<file path="config.mk">
export PLATFORM = asap7
export DESIGN_NAME = pla_t3_capture_flat
export DESIGN_NICKNAME = d
export VERILOG_FILES = /design/src/rtl/pla_t3_pkg.sv /design/src/rtl/pla_t3_if.sv /design/src/rtl/pla_t3_fifo.sv /design/src/rtl/pla_t3_capture.sv /design/src/flat_wrapper.sv
export SDC_FILE = /design/constraint.sdc
export NUM_CORES = 1
export LEC_CHECK = 0
export BUFFER_PORTS_ARGS = -buffer_cell BUFx2_ASAP7_75t_R
export CORE_UTILIZATION = 30
export CORNER = BC
export CTS_BUF_LIST = BUFx4_ASAP7_75t_R BUFx8_ASAP7_75t_R
export DETAILED_ROUTE_END_ITERATION = 8
export HOLD_SLACK_MARGIN = 3.0
export PLACE_DENSITY = 0.58
export SLEW_MARGIN = 15
export SYNTH_ARGS = -nofsm -noshare
export SYNTH_HDL_FRONTEND = slang
export SYNTH_HIERARCHICAL = 1
export SYNTH_MINIMUM_KEEP_SIZE = 0
export SYNTH_SLANG_ARGS = --single-unit
</file>
<file path="constraint.sdc">
# times in ps, capacitances in fF
create_clock -name clk -period 330 [get_ports clk]
set_input_delay 49.5 -clock clk [delete_from_list [all_inputs] [get_ports clk]]
set_output_delay 49.5 -clock clk [all_outputs]
set_load 2 [all_outputs]
</file>
<file path="src/rtl/pla_t3_pkg.sv">
// rtl/pla_t3_pkg.sv - shared constants and MISR step for the t3 PLA capture stage
package pla_t3_pkg;

    localparam int          Z_W      = 8;
    localparam int          SIG_W    = 16;
    localparam logic [15:0] SIG_SEED = 16'hFFFF;
    localparam logic [15:0] SIG_POLY = 16'h1021;

    // One MISR compaction step: shift, fold the feedback polynomial, inject data.
    function automatic logic [SIG_W-1:0] misr_step(input logic [SIG_W-1:0] s,
                                                   input logic [Z_W-1:0]   data);
        logic [SIG_W-1:0] nxt;
        nxt = {s[SIG_W-2:0], 1'b0};
        if (s[SIG_W-1])
            nxt = nxt ^ SIG_POLY;
        nxt = nxt ^ {{(SIG_W-Z_W){1'b0}}, data};
        return nxt;
    endfunction

endpackage

</file>
<file path="src/rtl/pla_t3_if.sv">
// rtl/pla_t3_if.sv - handshake and status bundle between the PLA side, the capture stage and its consumer
interface pla_t3_if
    import pla_t3_pkg::*;
#(
    parameter int DEPTH = 4
) ();

    logic [Z_W-1:0]         z_in;
    logic                   z_valid;
    logic                   z_ready;
    logic [Z_W-1:0]         out_data;
    logic                   out_valid;
    logic                   out_ready;
    logic [$clog2(DEPTH):0] level;
    logic [SIG_W-1:0]       sig;
    logic [SIG_W-1:0]       count;
    logic                   clr_sig;

    modport master (
        output z_in, z_valid, out_ready, clr_sig,
        input  z_ready, out_data, out_valid, level, sig, count
    );

    modport slave (
        input  z_in, z_valid, out_ready, clr_sig,
        output z_ready, out_data, out_valid, level, sig, count
    );

endinterface

</file>
<file path="src/rtl/pla_t3_fifo.sv">
// rtl/pla_t3_fifo.sv - wrap-bit pointer FIFO holding captured PLA words
module pla_t3_fifo
    import pla_t3_pkg::*;
#(
    parameter int DEPTH = 4,
    parameter int W     = Z_W
) (
    input  logic                   clk,
    input  logic                   rst,
    input  logic                   wr_valid,
    input  logic [W-1:0]           wr_data,
    output logic                   wr_ready,
    output logic                   rd_valid,
    output logic [W-1:0]           rd_data,
    input  logic                   rd_ready,
    output logic [$clog2(DEPTH):0] level
);

    localparam int AW = $clog2(DEPTH);

    logic [W-1:0] mem [DEPTH];
    logic [AW:0]  wr_ptr;
    logic [AW:0]  rd_ptr;
    logic         full;
    logic         empty;
    logic         push;
    logic         pop;

    assign full  = (wr_ptr[AW] != rd_ptr[AW]) && (wr_ptr[AW-1:0] == rd_ptr[AW-1:0]);
    assign empty = (wr_ptr == rd_ptr);
    assign push  = wr_valid && !full;
    assign pop   = rd_ready && !empty;

    assign wr_ready = !full;
    assign rd_valid = !empty;
    assign level    = wr_ptr - rd_ptr;
    // Storage is not reset, so the head is masked while empty to give a clean 0x00.
    assign rd_data  = empty ? '0 : mem[rd_ptr[AW-1:0]];

    always_ff @(posedge clk or posedge rst) begin
        if (rst) begin
            wr_ptr <= '0;
            rd_ptr <= '0;
        end else begin
            if (push)
                wr_ptr <= wr_ptr + 1'b1;
            if (pop)
                rd_ptr <= rd_ptr + 1'b1;
        end
    end

    always_ff @(posedge clk) begin
        if (push)
            mem[wr_ptr[AW-1:0]] <= wr_data;
    end

endmodule

</file>
<file path="src/rtl/pla_t3_capture.sv">
// rtl/pla_t3_capture.sv - PLA output capture stage with FIFO, MISR signature and accept counter
module pla_t3_capture
    import pla_t3_pkg::*;
#(
    parameter int DEPTH = 4
) (
    input  logic     clk,
    input  logic     rst,
    pla_t3_if.slave  bus
);

    logic             accept;
    logic [SIG_W-1:0] sig_q;
    logic [SIG_W-1:0] count_q;

    pla_t3_fifo #(
        .DEPTH (DEPTH),
        .W     (Z_W)
    ) u_fifo (
        .clk      (clk),
        .rst      (rst),
        .wr_valid (bus.z_valid),
        .wr_data  (bus.z_in),
        .wr_ready (bus.z_ready),
        .rd_valid (bus.out_valid),
        .rd_data  (bus.out_data),
        .rd_ready (bus.out_ready),
        .level    (bus.level)
    );

    assign accept = bus.z_valid && bus.z_ready;

    // A clear coinciding with an accept restarts compaction from the seed with that word.
    always_ff @(posedge clk or posedge rst) begin
        if (rst) begin
            sig_q   <= SIG_SEED;
            count_q <= '0;
        end else if (bus.clr_sig) begin
            if (accept) begin
                sig_q   <= misr_step(SIG_SEED, bus.z_in);
                count_q <= {{(SIG_W-1){1'b0}}, 1'b1};
            end else begin
                sig_q   <= SIG_SEED;
                count_q <= '0;
            end
        end else if (accept) begin
            sig_q <= misr_step(sig_q, bus.z_in);
            if (count_q != {SIG_W{1'b1}})
                count_q <= count_q + 1'b1;
        end
    end

    assign bus.sig   = sig_q;
    assign bus.count = count_q;

endmodule
</file>
<file path="src/flat_wrapper.sv">
// flat-port wrapper written by rule: the top's interface ports become plain ports
module pla_t3_capture_flat import pla_t3_pkg::*;
#(
    parameter int DEPTH = 4
)
  (clk, rst, bus_z_in, bus_z_valid, bus_out_ready, bus_clr_sig, bus_z_ready, bus_out_data, bus_out_valid, bus_level, bus_sig, bus_count);
  pla_t3_if #(.DEPTH(DEPTH)) bus_i ();
  input  logic clk;
  input  logic rst;
  input wire logic [$bits(bus_i.z_in)-1:0] bus_z_in;
  input wire logic [$bits(bus_i.z_valid)-1:0] bus_z_valid;
  input wire logic [$bits(bus_i.out_ready)-1:0] bus_out_ready;
  input wire logic [$bits(bus_i.clr_sig)-1:0] bus_clr_sig;
  output wire logic [$bits(bus_i.z_ready)-1:0] bus_z_ready;
  output wire logic [$bits(bus_i.out_data)-1:0] bus_out_data;
  output wire logic [$bits(bus_i.out_valid)-1:0] bus_out_valid;
  output wire logic [$bits(bus_i.level)-1:0] bus_level;
  output wire logic [$bits(bus_i.sig)-1:0] bus_sig;
  output wire logic [$bits(bus_i.count)-1:0] bus_count;
  assign bus_i.z_in = bus_z_in;
  assign bus_i.z_valid = bus_z_valid;
  assign bus_i.out_ready = bus_out_ready;
  assign bus_i.clr_sig = bus_clr_sig;
  assign bus_z_ready = bus_i.z_ready;
  assign bus_out_data = bus_i.out_data;
  assign bus_out_valid = bus_i.out_valid;
  assign bus_level = bus_i.level;
  assign bus_sig = bus_i.sig;
  assign bus_count = bus_i.count;
  pla_t3_capture #(.DEPTH(DEPTH)) u_core (.clk(clk), .rst(rst), .bus(bus_i));
endmodule
</file>
# --- Yosys cells after proc, flatten, opt, wreduce, memory -nomap -nowiden ---
# Memory sizes are Yosys's and may differ from the RTL's.
# Index checks and enable logic that the tools add are counted.
word_totals:
  regBits: 38
  ram_bits: 32
  input_bits: 13
  output_inout_bits: 45
  wordCells: 37
  n_memories: 1
classes:
  n_addsub: 4
  eq_ne: 4
  mux: 13
  bitwise_logic: 3
  n_reduce_logical: 8
mem_list:
  columns: ["name", "depth", "width", "rd", "rd_clocked_by_memory_dff", "wr", "line_no", "text"]
  rows:
  - ["u_core.u_fifo.mem", 4, 8, 1, 0, 1, "pla_t3_fifo.sv:21", "logic [W-1:0] mem [DEPTH];"]
ops:
  columns: ["operator", "n"]
  rows:
  - ["two-way mux 16 bit", 8]
  - ["adder 16 x 1 -> 16 bit, second input constant", 1]
  - ["inequality test 16 bit, second input constant", 1]
  - ["XOR 16 x 8 -> 16 bit", 1]
  - ["inverter 7 -> 14 bit", 1]
  - ["two-way mux 13 bit", 1]
  - ["two-way mux 8 bit", 1]
  - ["adder 3 x 1 -> 3 bit, second input constant", 2]
  - ["nonzero test 2 bit", 2]
  - ["== test 3 bit", 1]
  - ["logical AND 1 bit", 3]
  - ["two-way mux 1 bit", 3]
  - ["inverter 3 bit", 1]
  - ["subtractor 3 bit", 1]
  - ["== test 2 bit", 1]
  - ["zero test 1 bit", 2]
  - ["AND reduction 2 bit", 1]
  - ["inequality test 1 bit", 1]

# --- Logic depth before layout (Yosys ltp) ---
# Gate-level depths: netlist (run 1).
logic_depth:
  depth_word: 9
  ltp_mapped: 9
  ltp_nobuf: 7

# --- Hierarchy ---
# The synthesis (run 1) kept the hierarchy.
by_module_without_submodules:
  columns: ["module", "instances", "cells_per_inst", "area_each_um2", "seq_area_each_um2"]
  rows:
  - ["pla_t3_fifo", 1, 194, 27.075, 11.606]
  - ["pla_t3_capture", 1, 192, 26.886, 12.131]

# --- Worst setup path before layout (run 1) ---
# Ideal clock, no wire load.
synth_path:
  path_kind: "register -> register"
  from: "reg u_core.u_fifo.rd_ptr[1]"
  to: "reg u_core.count_q[9] (netlist: u_core/bus.count[9])"
  arrival_ps: 218.5
  path_slack_ps: 96.8
  path_stages_with_launch: 9
  period_less_slack_ps: 233.2
  cell_sequence: "DFFASRHQNx1 -> XOR2x2 -> OR3x1 -> BUFx6f -> AND2x4 -> AND2x2 -> BUFx2 -> AND3x1 -> OA21x2"
synth_between:
  elab_chain_len: 6
synth_lines:
  columns: ["item", "line_no", "text"]
  rows:
  - ["start, declared", "pla_t3_fifo.sv:23", "logic [AW:0] rd_ptr;"]
  - ["start signal, assigned", "pla_t3_fifo.sv:48", "rd_ptr <= rd_ptr + 1'b1;"]
  - ["== test 2 bit", "pla_t3_fifo.sv:29", "assign full = (wr_ptr[AW] != rd_ptr[AW]) && (wr_ptr[AW-1:0] == rd_ptr[AW-1:0]);"]
  - ["logical AND 1 bit", "pla_t3_fifo.sv:29", null]
  - ["zero test 1 bit", "pla_t3_fifo.sv:34", "assign wr_ready = !full;"]
  - ["via bus_z_ready", "flat_wrapper.sv:14", "output wire logic [$bits(bus_i.z_ready)-1:0] bus_z_ready;"]
  - ["logical AND 1 bit", "pla_t3_capture.sv:31", "assign accept = bus.z_valid && bus.z_ready;"]
  - ["nonzero test 2 bit (no line)", null, null]
  - ["AND reduction 2 bit (no line)", null, null]
  - ["end signal, assigned", "pla_t3_capture.sv:41", "count_q <= {{(SIG_W-1){1'b0}}, 1'b1};"]
  - ["end signal, assigned", "pla_t3_capture.sv:49", "count_q <= count_q + 1'b1;"]
  - ["end, declared", "pla_t3_capture.sv:14", "logic [SIG_W-1:0] count_q;"]
# The timed path passes the listed nets, and every way through them passes these cells.
# A chain may end at the register's enable or synchronous reset.

# --- Worst setup path after layout (run 1) ---
layout_path:
  from: "reg u_core.u_fifo.rd_ptr[0]"
  to: "out bus_out_data[2]"
layout_between:
  elab_chain_len: 2
  word_cells_on_any_way: 3
layout_lines:
  columns: ["item", "line_no", "text"]
  rows:
  - ["memory (4 x 8 bit) or == test 3 bit (tied branches)", null, null]
  - ["two-way mux 8 bit (*)", "pla_t3_fifo.sv:38", "assign rd_data = empty ? '0 : mem[rd_ptr[AW-1:0]];"]
  - ["end, declared", "flat_wrapper.sv:15", "output wire logic [$bits(bus_i.out_data)-1:0] bus_out_data;"]
# Every way passes the cells marked *; elsewhere a longest branch is shown, timed or not.

==> results of run 1 <==
[cell families (layout without fill, tap and decap cells)]
logic type	Yosys count	in the layout	synth area share [%]
xor gates and xnor gates	11	11	3.32
adders and majority gates	1	1	0.378
and+or+nand+nor	103	103	17.6
AOI/OAI and AO/OA	118	118	25.8
other	2	38	0.162
DFF	70	70	44.0
buffers and inverters	81	137	8.67
[where the power goes]
part           switching [W]  internal, W
Sequential         0.0000878     0.000492
Combinational       0.000459     0.000418
Clock               0.000138    0.0000813
[state kept, by name (all words and copies together) (netlist names)]
| register | cells |
|---|---|
| u_core/u_fifo/mem | 32 |
| u_core/bus.sig | 16 |
| u_core/u_fifo/rd_ptr | 3 |
| u_core/u_fifo/wr_ptr | 3 |
| u_core/bus.count | 16 |
[final cells by class]
cell class	count	area, µm²
Fill cell	895	114
Multi-Input combinational cell	233	25.5
Sequential cell	70	23.7
Timing Repair Buffer	63	4.68
Tap cell	98	2.86
Inverter	58	2.54
Tie cell	38	1.66
Clock inverter	7	1.09
Clock buffer	9	0.919
[worst min path at each step]
stage                                 startpoint                             endpoint  slack, ps  cells after the start
2_1_floorplan  u_core/u_fifo/mem[3][0]$_DFFE_PP_    u_core/u_fifo/mem[3][0]$_DFFE_PP_         35                      1
3_3_place_gp   u_core/u_fifo/mem[3][5]$_DFFE_PP_    u_core/u_fifo/mem[3][5]$_DFFE_PP_         36                      1
3_5_place_dp   u_core/u_fifo/mem[3][4]$_DFFE_PP_    u_core/u_fifo/mem[3][4]$_DFFE_PP_         36                      1
4_1_cts                                      rst  u_core/u_fifo/rd_ptr[2]$_DFFE_PP0P_          4                      2
5_1_grt                                      rst  u_core/u_fifo/rd_ptr[2]$_DFFE_PP0P_          5                      2
6_report                                     rst  u_core/u_fifo/rd_ptr[2]$_DFFE_PP0P_          6                      2
[cells in the mapped netlist, drive strengths merged, types with 2 or more instances]
library cell	count
INV	58
DFFASRHQN	38
DFFHQN	32
NAND2	30
BUF	23
OA211	23
OR3	21
OA21	18
AO32	17
AND3	16
OAI22	15
NOR2	14
OAI21	14
AOI21	11
AO21	10
AOI22	9
OR4	6
XNOR2	6
AND2	5
XOR2	5
AND4	3
AND5	2
OR2	2
OR5	2
TIEHI	2
[per-layer routing]
metal | wire length, µm | part of all wire [%]
M2 | 488 | 43
M6 | 0 | 0
M7 | 0 | 0
M3 | 535 | 47
M5 | 22 | 1.9
M4 | 82 | 7.3
[worst register-to-register path: cells and delay by family, from the launching register on]
kind,cells,stage delay (ps)
and+or+nand+nor,5,133
DFF,1,58
AOI/OAI and AO/OA,1,34
xor gates and xnor gates,1,33
[metrics by stage]
| stage | util [%] | instances | total power, W | worst slack, ps |
|---|---|---|---|---|
| 6_report | 35.7 | 576 | 0.00168 | 21.0 |
| 5_1_grt | 35.7 | 576 | 0.00174 | 9.39 |
| 4_1_cts | 35.7 | 576 | 0.00169 | 17.5 |
| 2_1_floorplan | - | 422 | 0.00132 | 96.8 |
| 3_5_place_dp | 34.5 | 560 | 0.00148 | 65.1 |
| 3_3_place_gp | 34.5 | 560 | 0.00147 | 68.5 |
==> metrics.cfg, run 1 <==
[outcome]
status = complete, no violations

[global_routing]
grt_usage_pct = 5.86
overflow = 0
grt_use_m4_pct = 2.33
grt_pass1_vias = 3494
m2_usage_pct = 13.7
globalRoutem3Util_pct = 11.2
grt_pass1_wl_mm = 1.81
grt_max_degree = 33
grt_busiest_layer = M2

[setup_path]
critPathKind = register to output port
slowest_stage = DFFASRHQNx1
worstReg2RegEnd = u_core/bus.count[13]$_DFFE_PP0P_
crit_path_max_incr_delay_ps = 49
cp.required_ps = 281
cp_common_cell = BUFx3
critPathBufInv = 4
worstPathMaxFanout = 22
cp-endpoint = bus_out_data[2]
cp-start-kind = register
cp-end-kind = output port
reg2regPathDepth = 7
worstSetupPathDepth = 7
r2r_start = u_core/u_fifo/wr_ptr[1]$_DFFE_PP0P_
reg2reg_slack_ps = 61
path_cells = BUFx3 -> INVx1 -> BUFx3 -> NAND2x1 -> OA211x2 -> OA21x2 -> BUFx2
startpoint = u_core/u_fifo/rd_ptr[0]$_DFFE_PP0P_
arrival_ps = 260
path_delay_family = buffers and inverters

[synthesis]
yosysWarnings = 34
syn_avg_cell_area_um2 = 0.140
ys_types = 37
yosys.area.top_type_share_pct = 26.7
synth_area_leaders = DFFASRHQNx1, DFFHQNx1, OA211x2, NAND2x1, INVx1
postSynthRegisterBits = 70
yosysSeqAreaShare_pct = 44.0
syn_inst = 386
synth_largest_area_cell = DFFASRHQNx1
synth_area_um2 = 54.0
async_reset_ff_share_pct = 54.3
yosys_most_used_dff = DFFASRHQNx1

[drt]
first_pass_iters = 4
dr_total_vias = 3853
avgRoutedWirePerCell_um = 1.96
route.detailed.drc = 0
drt-total-wl_mm = 1.13
drt_iter0_drc = 101
detail-route-antenna-nets = 0
avgViaCountPerCell = 6.69

[min_path]
worstHoldPathType = primary input to async pin

[clock_tree]
clk_pin_slew_ps = 20
cts_sinks = 70
htreeDepth = 3
tritoncts = done
cts_root_buffer = BUFx4
cts_setup_buffers = 0
cts_max_path_buffers = 2
ctsResizeCount = 0
cts_hold_buffers = 0
cts_buffers = 9
clk_latency_ps = 49

[placed_design]
place_area_um2 = 60.9
gp_congestion = 0.527
hpwl_um = 829
port_buffers = 57

[sta]
fmax_mhz = 3240
holdWs_ps = 5.60
rsz0062_at_grt = false
finalCritPeriodShare_pct = 93.6
final.setup_skew_ps = 3.65
fin_tns_setup_ps = 0
min_period_ps = 309
setup_violations = 0
final-hold-violation-count = 0
tightest_slew_ps = 91.9
drv_slew = 0
relSlewSlack_pct = 71.3

[cells_and_area]
antenna_cells = 0
area.growth.synth_to_final_pct = 16.6
final_common_cell = INVx1
drive_gt1_share_pct = 29.5
fin_nets = 487
final_cell_mix = INVx1, BUFx2, DFFASRHQNx1, TIEHIx1, DFFHQNx1
fin_area_um2 = 62.9

[floorplan]
num_io_pins = 58
fp.dieH_um = 15.4
die_w_um = 15.4
dieArea_um2 = 237
start_util_pct = 30.6
core_area_um2 = 176
placementRows = 49

[run]
cap_violations = 0

[power_and_ir_drop]
powerDensity_nw_per_um2 = 26600
static-leakage-power_nw = 32.5
peakVddDrop_v = 0.00572

Power figures use the tool's default switching activity.
==> inputs of run 2 (changes only) <==
ABC_AREA = 1   (was not set)
CELL_PAD_IN_SITES_DETAIL_PLACEMENT = 1   (was not set)
CELL_PAD_IN_SITES_GLOBAL_PLACEMENT = 2   (was not set)
HOLD_SLACK_MARGIN = 10.0   (was 3.0)
PLACE_DENSITY = 0.75   (was 0.58)
==> metrics.cfg, run 2 <==
[synthesis]
yosysWarnings = 34  ; unchanged
yosys.area.top_type_share_pct = 21.0  ; -5.7 points
postSynthRegisterBits = 70  ; unchanged
yosysSeqAreaShare_pct = 34.7  ; -9.3 points
ys_types = 28  ; -24%
synth_common_cells = INVx1, NAND2x1, OAI21x1, OA21x2, DFFASRHQNx1
yosysMostFrequentCell = INVx1
syn_inst = 509  ; +32%
synth_largest_area_cell = DFFASRHQNx1
synth_area_leaders = DFFASRHQNx1, DFFHQNx1, OAI21x1, NAND3x1, NAND2x1
async_reset_ff_share_pct = 54.3  ; unchanged
yosys_most_used_dff = DFFASRHQNx1
synth_area_um2 = 68.5  ; +27%
syn_avg_cell_area_um2 = 0.135  ; -3.8%

[global_routing]
grt_usage_pct = 6.10  ; +0.24 points
grt_pass1_wl_mm = 2.30  ; +27%
grt_pass1_vias = 4503  ; +29%
grt_max_degree = 36  ; +9.1%
overflow = 0  ; unchanged

[outcome]
status = complete, no violations

[power_and_ir_drop]
power_frac_seq_pct = 28.4  ; -6.2 points
static-leakage-power_nw = 41.7  ; +28%
swShare_pct = 45.6  ; +4.8 points
powerDensity_nw_per_um2 = 25700  ; -3.6%
internal_power_w = 0.00107  ; +8.0%
combPwrFrac_pct = 61.4  ; +9.1 points
power.switching_w = 0.000898  ; +31%
peakVddDrop_v = 0.00566  ; -1.2%
clockPowerShare_pct = 10.1  ; -3.0 points

[setup_path]
cp-end-kind = output port
slowest_stage = DFFASRHQNx1
cp-start-kind = register
critPathKind = register to output port
crit_path_max_incr_delay_ps = 46  ; -3 ps
arrival_ps = 246  ; -14 ps
worstPathMaxFanout = 21  ; -4.5%
cp.required_ps = 281  ; about the same
path_cells = BUFx3 -> INVx2 -> NAND2x1 -> FAx1 -> INVx1 -> BUFx2

[drt]
avgRoutedWirePerCell_um = 2.00  ; +2.0%
detail-route-antenna-nets = 0  ; unchanged
avgViaCountPerCell = 6.08  ; -9.2%
dr_total_vias = 4308  ; +12%
first_pass_iters = 2  ; -2
drt-total-wl_mm = 1.42  ; +26%
drt_iter0_drc = 106  ; +5.0%
wl_m4_um = 73  ; -11%
dr_wl_m3_um = 746  ; +39%
m2_length_um = 566  ; +16%
route.detailed.drc = 0  ; unchanged

[sta]
min_period_ps = 295  ; -13.7 ps
setup_violations = 0  ; unchanged
final-hold-violation-count = 0  ; unchanged
tightest_slew_ps = 181  ; +89.3 ps
relSlewSlack_pct = 43.4  ; -28 points
rsz0062_at_grt = false
finalCritPeriodShare_pct = 89.5  ; -4.1 points
drv_slew = 0  ; unchanged
fmax_mhz = 3390  ; +4.6%
final.setup_skew_ps = 2.95  ; -0.699 ps
fin_tns_setup_ps = 0  ; unchanged

[placed_design]
hpwl_mm = 1.08  ; +30%
gp_congestion = 0.528  ; +0.19%
place_area_um2 = 75.0  ; +23%
port_buffers = 57  ; unchanged

[floorplan]
dieArea_um2 = 293  ; +23%
die_w_um = 17.1  ; +11%
placementRows = 55  ; +12%
core_area_um2 = 224  ; +27%
start_util_pct = 30.6  ; about the same
fp.dieH_um = 17.1  ; +11%
num_io_pins = 58  ; unchanged

[clock_tree]
cts_root_buffer = BUFx4
cts_buffers = 9  ; unchanged
cts_sinks = 70  ; unchanged
htreeDepth = 3  ; unchanged
clk_pin_slew_ps = 18  ; -3 ps
tritoncts = done
clk_latency_ps = 46  ; -2 ps
cts_max_path_buffers = 2  ; unchanged

[cells_and_area]
largest_register_ffs = 32  ; unchanged
drive_gt1_share_pct = 31.7  ; +2.2 points
area.growth.synth_to_final_pct = 12.0
final_cell_mix = INVx1, BUFx2, NAND2x1, OAI21x1, OA21x2
antenna_cells = 0  ; unchanged
fin_nets = 608  ; +25%
fin_util_pct = 34.3  ; -1.4 points
final_common_cell = INVx1
fin_area_um2 = 76.7  ; +22%
fill_cells = 1307  ; +46%

[run]
cap_violations = 0  ; unchanged

[min_path]
worstHoldPathType = primary input to async pin

[run 2: cell count changes in the layout (fill, tap and decap cells not counted), sizes merged, moves of 20 or more]
| cell | before | now |
|---|---|---|
| NAND2 | 30 | 88 |
| OR3 | 21 | 1 |
| INV | 63 | 92 |
| OAI21 | 14 | 57 |
| OA211 | 23 | 0 |
| OA21 | 18 | 44 |
| NAND3 | 1 | 32 |
[run 2: kinds of logic (layout without fill, tap and decap cells)]
family | after synthesis | in the layout | synth area share, %
flip-flops | 70 | 70 | 34.7
AND/OR/NAND/NOR | 176 | 176 | 29.3
adder cells (fa/ha/maj) | 1 | 1 | 0.298
buffers and inverters | 116 | 170 | 10.8
XOR/XNOR | 13 | 13 | 3.04
AO/OA/AOI/OAI | 131 | 131 | 21.8
other | 2 | 38 | 0.128
[run 2: final cells by class]
cell class / instances / area, µm² / area share (%)
multi-input combinational: 321 / 37.3 / 48.6
tie: 38 / 1.66 / 2.17
inverter: 87 / 4.29 / 5.59
timing repair buffer: 67 / 5.13 / 6.69
tap: 110 / 3.21 / 4.18
clock buffer: 10 / 1.02 / 1.33
sequential: 70 / 23.7 / 31.0
clock inverter: 6 / 0.394 / 0.513
[run 2: routing by layer]
layer,GRT usage [%],share of wire (%),up-vias
M7,0,0,-
M6,0,0,0
M5,1.50,2.3,0
M4,2.01,5.1,37
M3,13.2,53,126
M2,12.8,40,2406
M1,-,-,1739
[run 2: final timing paths]
path,from,to,slack [ps],depth (start not counted)
max,u_core/u_fifo/rd_ptr[0]$_DFFE_PP0P_,bus_level[1],35,6
min,rst,u_core/u_fifo/rd_ptr[2]$_DFFE_PP0P_,21,3
max reg2reg,u_core/u_fifo/wr_ptr[1]$_DFFE_PP0P_,u_core/bus.count[5]$_DFFE_PP0P_,38,10
min reg2reg,u_core/bus.count[13]$_DFFE_PP0P_,u_core/bus.count[13]$_DFFE_PP0P_,42,1
max in group asynchronous,rst,u_core/bus.count[4]$_DFFE_PP0P_,196,4
min in group clk,bus_out_ready,u_core/u_fifo/rd_ptr[2]$_DFFE_PP0P_,28,4
[run 2: per-stage QoR]
step           hold WS (ps)  power, W  std cells  worst slack, ps
3_5_place_dp           41.5   0.00179        690             7.74
4_1_cts                20.2   0.00199        707             3.96
5_1_grt                18.9   0.00205        709             23.2
6_report               21.0   0.00197        709             34.6
3_3_place_gp           41.5   0.00178        690             14.1
2_1_floorplan          39.6   0.00162        545             67.6
[run 2: power groups by stage]
stage	Combinational, W	Clock [W]	Sequential, W
6_report	0.00121	0.000199	0.000560
3_5_place_dp	0.00122	0	0.000571
4_1_cts	0.00122	0.000203	0.000561
5_1_grt	0.00127	0.000213	0.000566
3_3_place_gp	0.00121	0	0.000569
2_1_floorplan	0.00106	0	0.000562
[run 2: repair_timing]
item | CTS | global route
setup buffers | 0 | 2
endpoints found under the setup margin | 0 | 7
hold endpoints to repair | 6 | 0
hold buffers | 1 | 0
gates resized for setup | 0 | 1
[run 2: worst max-delay path, delay by kind of cell (launching register included)]
kind	cells	cell delay [ps]
flops	1	46
simple gates	1	20
buf+inv	4	89
fa+ha+maj	1	38
